**config.mk**
```make
export PLATFORM = ihp-sg13g2
export DESIGN_NAME = pulse_burst_scheduler
export DESIGN_NICKNAME = d
export VERILOG_FILES = /design/src/rtl/pulse_burst_scheduler.sv
export SDC_FILE = /design/constraint.sdc
export NUM_CORES = 1
export LEC_CHECK = 0
export ABC_AREA = 1
export BUFFER_PORTS_ARGS = -buffer_cell sg13g2_buf_4
export CAP_MARGIN = 10
export CORE_ASPECT_RATIO = 0.5
export CORE_UTILIZATION = 35
export CTS_CLUSTER_SIZE = 8
export DETAILED_ROUTE_END_ITERATION = 8
export PLACE_DENSITY = 0.5
export REMOVE_ABC_BUFFERS = 1
export SLEW_MARGIN = 20
export SYNTH_ARGS = -nofsm -noshare
export SYNTH_HDL_FRONTEND = slang
export SYNTH_SLANG_ARGS = --single-unit
```
**constraint.sdc**
```tcl
create_clock -name clock -period 1.5 [get_ports clock]
set_input_delay 0.225 -clock clock [delete_from_list [all_inputs] [get_ports clock]]
set_output_delay 0.225 -clock clock [all_outputs]
set_load 0.03 [all_outputs]
```
**src/rtl/pulse_burst_scheduler.sv**
```systemverilog
// pulse_burst_scheduler
//   Shares one pulse-train output between two requesters (A, B). A granted
//   request emits count_x pulses, each high for high_time cycles and low for
//   low_time cycles. Round-robin arbitration, registered ack/done strobes and
//   an abort input that still ends the burst with a done strobe.
//
// Ports
//   clock             system clock, posedge
//   reset             synchronous active-low reset
//   req_a / req_b     level requests, held until the matching ack
//   count_a / count_b pulse count per burst, latched at grant (0 = ignored)
//   high_time         high cycles per pulse, latched at grant (0 acts as 1)
//   low_time          low cycles per pulse, latched at grant (0 acts as 1)
//   abort             ends a burst in HIGH/LOW on the next edge
//   signal            registered pulse-train output
//   ack_a / ack_b     one-cycle grant strobes
//   done_a / done_b   one-cycle burst-complete strobes
//   busy              high while a burst is in HIGH, LOW or DONE
//   owner             current or last grantee (0 = A, 1 = B)
//
// state | meaning
// IDLE  | no burst; arbitrate eligible requests
// HIGH  | signal high, timer counting the high phase
// LOW   | signal low, timer counting the low phase
// DONE  | done strobe for the owner, then back to IDLE

module pulse_burst_scheduler #(
  parameter int CNT_W  = 8,
  parameter int TIME_W = 8
) (
  input  logic              clock,
  input  logic              reset,
  input  logic              req_a,
  input  logic [CNT_W-1:0]  count_a,
  input  logic              req_b,
  input  logic [CNT_W-1:0]  count_b,
  input  logic [TIME_W-1:0] high_time,
  input  logic [TIME_W-1:0] low_time,
  input  logic              abort,
  output logic              signal,
  output logic              ack_a,
  output logic              ack_b,
  output logic              done_a,
  output logic              done_b,
  output logic              busy,
  output logic              owner
);

  typedef enum logic [1:0] {IDLE, HIGH, LOW, DONE} state_t;

  localparam logic [TIME_W-1:0] T_ONE = TIME_W'(1);
  localparam logic [CNT_W-1:0]  C_ONE = CNT_W'(1);

  state_t            state, state_n;
  logic [CNT_W-1:0]  rem, rem_n;
  logic [TIME_W-1:0] tmr, tmr_n;
  logic [TIME_W-1:0] hi_m1, hi_m1_n;
  logic [TIME_W-1:0] lo_m1, lo_m1_n;
  logic              rr, rr_n;
  logic              signal_n, ack_a_n, ack_b_n, done_a_n, done_b_n;
  logic              busy_n, owner_n;
  logic              elig_a, elig_b, win_b;

  assign elig_a = req_a && (count_a != '0);
  assign elig_b = req_b && (count_b != '0);
  // B wins when it is the only eligible side, or both are and the pointer says B.
  assign win_b  = elig_b && (!elig_a || rr);

  always_comb begin
    state_n  = state;
    rem_n    = rem;
    tmr_n    = tmr;
    hi_m1_n  = hi_m1;
    lo_m1_n  = lo_m1;
    rr_n     = rr;
    signal_n = signal;
    ack_a_n  = 1'b0;
    ack_b_n  = 1'b0;
    done_a_n = 1'b0;
    done_b_n = 1'b0;
    busy_n   = busy;
    owner_n  = owner;
    case (state)
      IDLE: begin
        if (elig_a || elig_b) begin
          owner_n  = win_b;
          ack_a_n  = !win_b;
          ack_b_n  = win_b;
          rem_n    = win_b ? count_b : count_a;
          // Timers hold "cycles - 1"; a zero width behaves like one cycle.
          hi_m1_n  = (high_time == '0) ? '0 : high_time - T_ONE;
          lo_m1_n  = (low_time == '0) ? '0 : low_time - T_ONE;
          tmr_n    = hi_m1_n;
          signal_n = 1'b1;
          busy_n   = 1'b1;
          state_n  = HIGH;
          if (elig_a && elig_b)
            rr_n = !win_b;
        end
      end
      HIGH: begin
        if (abort) begin
          signal_n = 1'b0;
          done_a_n = !owner;
          done_b_n = owner;
          state_n  = DONE;
        end else if (tmr == '0) begin
          signal_n = 1'b0;
          tmr_n    = lo_m1;
          state_n  = LOW;
        end else begin
          tmr_n = tmr - T_ONE;
        end
      end
      LOW: begin
        if (abort) begin
          signal_n = 1'b0;
          done_a_n = !owner;
          done_b_n = owner;
          state_n  = DONE;
        end else if (tmr == '0) begin
          if (rem > C_ONE) begin
            rem_n    = rem - C_ONE;
            signal_n = 1'b1;
            tmr_n    = hi_m1;
            state_n  = HIGH;
          end else begin
            rem_n    = '0;
            done_a_n = !owner;
            done_b_n = owner;
            state_n  = DONE;
          end
        end else begin
          tmr_n = tmr - T_ONE;
        end
      end
      DONE: begin
        signal_n = 1'b0;
        busy_n   = 1'b0;
        state_n  = IDLE;
      end
      default: begin
        signal_n = 1'b0;
        busy_n   = 1'b0;
        state_n  = IDLE;
      end
    endcase
  end

  always_ff @(posedge clock) begin
    if (!reset) begin
      state  <= IDLE;
      rem    <= '0;
      tmr    <= '0;
      hi_m1  <= '0;
      lo_m1  <= '0;
      rr     <= 1'b0;
      signal <= 1'b0;
      ack_a  <= 1'b0;
      ack_b  <= 1'b0;
      done_a <= 1'b0;
      done_b <= 1'b0;
      busy   <= 1'b0;
      owner  <= 1'b0;
    end else begin
      state  <= state_n;
      rem    <= rem_n;
      tmr    <= tmr_n;
      hi_m1  <= hi_m1_n;
      lo_m1  <= lo_m1_n;
      rr     <= rr_n;
      signal <= signal_n;
      ack_a  <= ack_a_n;
      ack_b  <= ack_b_n;
      done_a <= done_a_n;
      done_b <= done_b_n;
      busy   <= busy_n;
      owner  <= owner_n;
    end
  end

endmodule

```
==> results of run 1 <==
## synthesized netlist by cell type (all sizes together)
master  count  area share (%)
inv        38             4.1
xnor2       9             2.6
nor2       82              12
and2        2            0.36
nand3      23             4.1
buf        13             2.4
nor2b       7             1.3
tiehi       1            0.14
nand2      86              13
dfrbpq     42              40
nand2b     19             3.4
o21ai      36             6.4
nand3b      1            0.25
a21oi      25             4.6
xor2        1            0.28
nand4       2            0.43
a22oi       8             1.7
nor3       17             3.2
## cell usage in the layout (no fill, tap or decap)
cell	count
nand2_1	77
nor2_1	74
inv_1	43
buf_4	43
tiehi	42
dfrbpq_1	40
o21ai_1	36
buf_1	33
a21oi_1	24
nand3_1	23
nand2b_1	19
nor3_1	16
buf_8	12
nand2_2	9
xnor2_1	9
nor2_2	8
a22oi_1	8
nor2b_1	6
buf_2	5
nand4_1	2
and2_1	2
dfrbpq_2	2
inv_2	1
nor3_2	1
nor2b_2	1
a21oi_2	1
nand3b_1	1
xor2_1	1
## registers in the layout (all words and copies together), names as in the netlist
name    flops
state       2
lo_m1       8
hi_m1       8
done_b      1
ack_b       1
rr          1
busy        1
ack_a       1
tmr         8
rem         8
owner       1
done_a      1
signal      1
## how the worst min path moves through the flow
stage	slack [ps]	endpoint	cells past startpoint
3_3_place_gp	290	done_a$_SDFF_PN0_	1
6_report	240	lo_m1[7]$_SDFFE_PN0P_	3
4_1_cts	230	lo_m1[7]$_SDFFE_PN0P_	3
3_5_place_dp	290	lo_m1[7]$_SDFFE_PN0P_	2
5_1_grt	240	lo_m1[7]$_SDFFE_PN0P_	3
2_1_floorplan	270	lo_m1[7]$_SDFFE_PN0P_	2
## area by class of cell
| cell class | instances | area share (%) |
|---|---|---|
| clock buffers | 9 | 3.25 |
| tie cells | 42 | 4.67 |
| flip-flops and latches | 42 | 31.5 |
| repair buffers | 84 | 15.0 |
| multi-input cells | 318 | 41.8 |
| inverters | 38 | 3.19 |
| clock inverters | 6 | 0.500 |
## per-stage QoR
| stage | cell area, um2 | std cells | worst slack (ps) | total power, mW | hold slack, ps |
|---|---|---|---|---|---|
| 2_1_floorplan | 5280 | 440 | 27.9 | 3.27 | 272 |
| 3_3_place_gp | 6190 | 518 | 35.8 | 3.85 | 291 |
| 3_5_place_dp | 6190 | 518 | 9.90 | 3.87 | 292 |
| 4_1_cts | 6430 | 533 | 27.5 | 4.67 | 231 |
| 5_1_grt | 6530 | 539 | -30.0 | 5.09 | 236 |
| 6_report | 6530 | 539 | 83.2 | 4.76 | 243 |
## kinds of logic after synthesis
group,Yosys count,synth area share [%]
other,1,0.142
and+or+nand+nor,239,37.5
buffers and inverters,51,6.47
DFF,42,40.3
xor gates and xnor gates,10,2.85
AOI/OAI and AO/OA,69,12.7
## power breakdown
part | internal, mW | total, mW | switching (mW)
Combinational | 0.773 | 1.82 | 1.04
Clock | 0.453 | 0.771 | 0.318
Sequential | 2.00 | 2.17 | 0.170
## metal layers
metal | vias to the layer above | global-route usage, % | share of wire, %
Metal5 | - | 0 | 0.90
Metal4 | 2 | 0 | 1.2
Metal3 | 27 | 10.8 | 47
Metal2 | 1241 | 14.3 | 51
Metal1 | 1560 | - | -
## critical path: cells and delay by family (launching register included)
kind,cells,cell delay [ps]
and+or+nand+nor,9,780
buffers and inverters,3,350
DFF,1,190
## timing repair
action / 4_1_cts / 5_1_grt
endpoints found under the hold margin: 0 / 0
setup endpoints to repair: 0 / 16
resized for setup: 0 / 13
setup buffers: 0 / 6
==> flow_metrics.env, run 1 <==
export IMPL_clockRootBuffer="buf_8"
export IMPL_regToRegSetupSlack_ps=80
export IMPL_place_gp_congestion=0.478
export IMPL_drv_fanout=0
export IMPL_arrival_ps=1480
export IMPL_rsz0062_at_grt="true"
export IMPL_max_slew_worst_pin_slew_ps=294
export IMPL_viasPerCell=5.25
export IMPL_start_kind="flip-flop"
export IMPL_fin_util_pct=46.1
export IMPL_grt_antenna_before_repair=0
export IMPL_ys_seq_elements=42
export IMPL_cap_violations=0
export IMPL_dr_pass1_iters=4
export IMPL_drive_above_1_share_pct=15.4
export IMPL_critPathKind="flip-flop to flip-flop"
export IMPL_rr_endpoint="rem[1]$_SDFFE_PN0P_"
export IMPL_clock_skew_final_ps=3.19
export IMPL_htree_num_levels=3
export IMPL_metal2_length_um=5560
export IMPL_path_common_cell="nor2_2"
export IMPL_synth_cells=412
export IMPL_critPathCaptureType="flip-flop"
export IMPL_peakVddDrop_mv=13.9
export IMPL_fin_nets=572
export IMPL_routed_wl_um=10800
export IMPL_multi_input_area_um2=2730
export IMPL_critical_path_max_fanout=5
export IMPL_drv_slew=0
export IMPL_clock_sinks=42
export IMPL_slowest_delay_ps=190
export IMPL_wl_metal3_um=5050
export IMPL_crit_end="rem[1]$_SDFFE_PN0P_"
export IMPL_num_vias=2830
export IMPL_crit_chain="nor2_2 > nand4_1 > buf_2 > nor2_2 > nand3_1 > buf_1 > nand2_2 > nor2b_2 > buf_8 > nand2_1 > nor2_2 > nor2_1"
export IMPL_final_hold_viol_count=0
export IMPL_rr_startpoint="tmr[1]$_SDFFE_PN0P_"
export IMPL_die_area_um2=24800
export IMPL_seq_area_um2=2060
export IMPL_port_buffers=43
export IMPL_fmax_mhz=706
export IMPL_die_h_um=120
export IMPL_power_per_cell_area_nw_per_um2=729
export IMPL_worstSkewPairLatency_ps=180
export IMPL_cp_slowest_cell="dfrbpq_2"
export IMPL_postSynthAreaPerCell_um2=12.4
export IMPL_synth_cell_type_count=27
export IMPL_min_path_type="input pin to flip-flop"
export IMPL_fillerInstances=932
export IMPL_path_clk_slew_ps=30
export IMPL_tap_cells=0
export IMPL_finalCriticalPeriod_ps=1420
export IMPL_ys_seq_area_share_pct=40.3
export IMPL_grt_usage_pct=6.18
export IMPL_ctsHoldBuffers=0
export IMPL_die_w_um=206
export IMPL_num_rows=22
export IMPL_ys_warn_count=1
export IMPL_grt_pass1_vias=2979
export IMPL_n_antenna_cell=0
export IMPL_globalRouteOverflowTotal=0
export IMPL_cts_tree="done"
export IMPL_ctsLongestPathBuffers=2
export IMPL_detail_route_wl_per_cell_um=20.1
export IMPL_route_detailed_drc=0
export IMPL_hpwl_um=8860
export IMPL_wl_metal4_um=134
export IMPL_finalSetupViolCount=0
export IMPL_slew_headroom_pct=88.3
export IMPL_status="completed"
export IMPL_p_leak_nw=498
export IMPL_required_ps=1570
export IMPL_start_util_pct=36.0
export IMPL_final_setup_tns_ps=0
export IMPL_syn_to_final_growth_pct=28.1
export IMPL_drtIter0Drc=132
export IMPL_pin_count=44
export IMPL_finalCritPeriodShare_pct=94.5
export IMPL_cts_buffers=9
export IMPL_synth_area_um2=5100
export IMPL_crit_path_start="tmr[1]$_SDFFE_PN0P_"
export IMPL_grt_first_pass_wirelength_um=17400
export IMPL_reg2reg_depth=12
export IMPL_core_region_area_um2=14200
export IMPL_hp_start="low_time[7]"
export IMPL_grt_start_max_net_pins=9
export IMPL_ant_nets=0
No activity file was read; power rests on OpenSTA's default activity.
==> run 2: changes to the inputs <==
Settings changed: BUFFER_PORTS_ARGS -buffer_cell sg13g2_buf_4 to -buffer_cell sg13g2_buf_2, REMOVE_ABC_BUFFERS 1 to unset.
==> run 2 against run 1 <==
  * Maximum frequency rose by 4.9%
  * Sequential power hardly changed
  * Hold slack improved by 5.0 ps
  * Clock power is essentially flat
  * Final cell count decreased by 1.3%
  * Clock skew shrank 0.96 ps
  * Sequential share of layout area grew 1.6 points
  * Routed wire length decreased by 4.2%
  * Clock-buffer cell count unchanged
  * Register-to-register slack better by 70 ps
  * Sequential cell count unchanged
==> flow_metrics.env, run 2 (same netlist as run 1, synthesis figures left out) <==
export IMPL_placed_cell_area_um2=5940
export IMPL_detail_route_wl_per_cell_um=19.5
export IMPL_finalCritPeriodShare_pct=90.0
export IMPL_path_clk_slew_ps=30
export IMPL_final_hold_viol_count=0
export IMPL_grt_start_max_net_pins=9
export IMPL_worstSkewPairLatency_ps=180
export IMPL_slew_headroom_pct=88.1
export IMPL_final_area_um2=6210
export IMPL_drv_slew=0
export IMPL_tap_cells=0
export IMPL_ctsLongestPathBuffers=2
export IMPL_die_h_um=120
export IMPL_ant_nets=0
export IMPL_syn_to_final_growth_pct=21.7
export IMPL_finalCriticalPeriod_ps=1350
export IMPL_required_ps=1550
export IMPL_mostFrequentLayoutCells="nand2_1, nor2_1, buf_2"
export IMPL_min_path_type="input pin to flip-flop"
export IMPL_final_setup_tns_ps=0
export IMPL_metal2_length_um=5320
export IMPL_crit_chain="nor2_2 > nand4_1 > nor2_2 > nand3_1 > buf_4 > nand2_2 > nor2b_2 > buf_1 > o21ai_1 > nor2_1"
export IMPL_fin_nets=565
export IMPL_cts_buffers=9
export IMPL_path_buf_inv=2
export IMPL_start_util_pct=36.0
export IMPL_crit_family="simple AND/OR/NAND/NOR gates"
export IMPL_path_common_cell="nor2_2"
export IMPL_viasPerCell=5.00
export IMPL_rsz0062_at_grt="false"
export IMPL_start_kind="flip-flop"
export IMPL_route_detailed_drc=0
export IMPL_critical_path_max_fanout=7
export IMPL_cp_slowest_cell="dfrbpq_1"
export IMPL_drtIter0Drc=101
export IMPL_final_common_cell="nand2_1"
export IMPL_peakVddDrop_mv=16.8
export IMPL_critPathKind="flip-flop to flip-flop"
export IMPL_wl_metal3_um=5040
export IMPL_ctsHoldBuffers=0
export IMPL_dr_pass1_iters=4
export IMPL_num_rows=22
export IMPL_cap_violations=0
export IMPL_pin_count=44
export IMPL_rr_endpoint="rem[2]$_SDFFE_PN0P_"
export IMPL_clockRootBuffer="buf_8"
export IMPL_hpwl_um=8450
export IMPL_routed_wl_um=10400
export IMPL_drive_above_1_share_pct=13.5
export IMPL_n_antenna_cell=0
export IMPL_clock_skew_final_ps=2.22
export IMPL_status="completed"
export IMPL_die_w_um=206
export IMPL_power_per_cell_area_nw_per_um2=739
export IMPL_port_buffers=43
export IMPL_cp_num_cells=10
export IMPL_max_slew_worst_pin_slew_ps=298
export IMPL_htree_num_levels=3
export IMPL_grt_first_pass_wirelength_um=16400
export IMPL_grt_antenna_before_repair=0
export IMPL_arrival_ps=1400
export IMPL_grt_usage_pct=5.96
export IMPL_finalSetupViolCount=0
export IMPL_globalRouteOverflowTotal=0
export IMPL_rr_startpoint="tmr[1]$_SDFFE_PN0P_"
export IMPL_core_region_area_um2=14200
export IMPL_reg2reg_depth=10
export IMPL_crit_end="rem[2]$_SDFFE_PN0P_"
export IMPL_place_gp_congestion=0.480
export IMPL_die_area_um2=24800
export IMPL_p_total_mw=4.59
export IMPL_slowest_delay_ps=200
export IMPL_critPathCaptureType="flip-flop"
export IMPL_regToRegSetupSlack_ps=150
export IMPL_crit_path_start="tmr[1]$_SDFFE_PN0P_"
export IMPL_clock_sinks=42
export IMPL_p_leak_nw=510
export IMPL_drv_fanout=0
export IMPL_fmax_mhz=741
export IMPL_grt_pass1_vias=2783
export IMPL_wl_metal4_um=36
export IMPL_fin_util_pct=43.8
export IMPL_fillerInstances=958
export IMPL_num_vias=2659
export IMPL_cts_tree="done"
## run 2: cell types whose count changed in the layout (fill, tap and decap cells not counted), moves of 3 or more
cell,before,now
buf_4,43,1
buf_1,33,28
nor2_1,74,77
nand2_1,77,82
nand2_2,9,4
nor2_2,8,5
buf_2,5,46
## run 2: cell type report
class                   instances  area, um2  area share (%)
multi-input cells             318       2710            43.6
flip-flops and latches         42       2060            33.2
repair buffers                 77        682            11.0
tie cells                      42        305            4.91
clock buffers                   9        212            3.42
inverters                      38        210            3.39
clock inverters                 6       32.7           0.526
## run 2: metrics by stage
| step | std cells | setup slack (ps) | hold slack, ps |
|---|---|---|---|
| after floorplan | 453 | 191 | 272 |
| after global placement | 516 | 46.4 | 284 |
| after detailed placement | 516 | 39.6 | 281 |
| after CTS | 531 | 60.3 | 242 |
| after global routing | 532 | 1.84 | 246 |
| final | 532 | 150 | 248 |
## run 2: worst min-delay path by stage
stage | startpoint | end | slack, ps | depth (start not counted)
after global placement | owner$_SDFFE_PN0P_ | done_a$_SDFF_PN0_ | 280 | 1
after detailed placement | owner$_SDFFE_PN0P_ | done_a$_SDFF_PN0_ | 280 | 1
after CTS | low_time[7] | lo_m1[7]$_SDFFE_PN0P_ | 240 | 3
after global routing | low_time[0] | lo_m1[0]$_SDFFE_PN0P_ | 250 | 3
after floorplan | lo_m1[7]$_SDFFE_PN0P_ | lo_m1[7]$_SDFFE_PN0P_ | 270 | 2
final | reset | rr$_SDFFE_PN0P_ | 250 | 3
## run 2: power by group
part	internal, mW	switching (mW)
Clock	0.453	0.318
Sequential	2.00	0.163
Combinational	0.666	0.987
Total	3.12	1.47
## run 2: timing repair
item                                    in CTS  in global routing
resized for setup                            0                  1
hold endpoints to repair                     0                  0
endpoints found under the setup margin       0                  9
setup buffers                                0                  1
## run 2: worst min-delay path, delay by kind of cell
| kind | cells | cell delay (ps) |
|---|---|---|
| buffers and inverters | 1 | 90 |
| AO/OA/AOI/OAI | 2 | 80 |
## run 2: routing by layer
layer | share of wire (%) | global-route usage (%) | up-vias
Metal4 | 0.35 | 0 | 0
Metal3 | 48 | 10.5 | 12
Metal5 | 0 | 0 | -
Metal2 | 51 | 13.7 | 1093
Metal1 | - | - | 1554
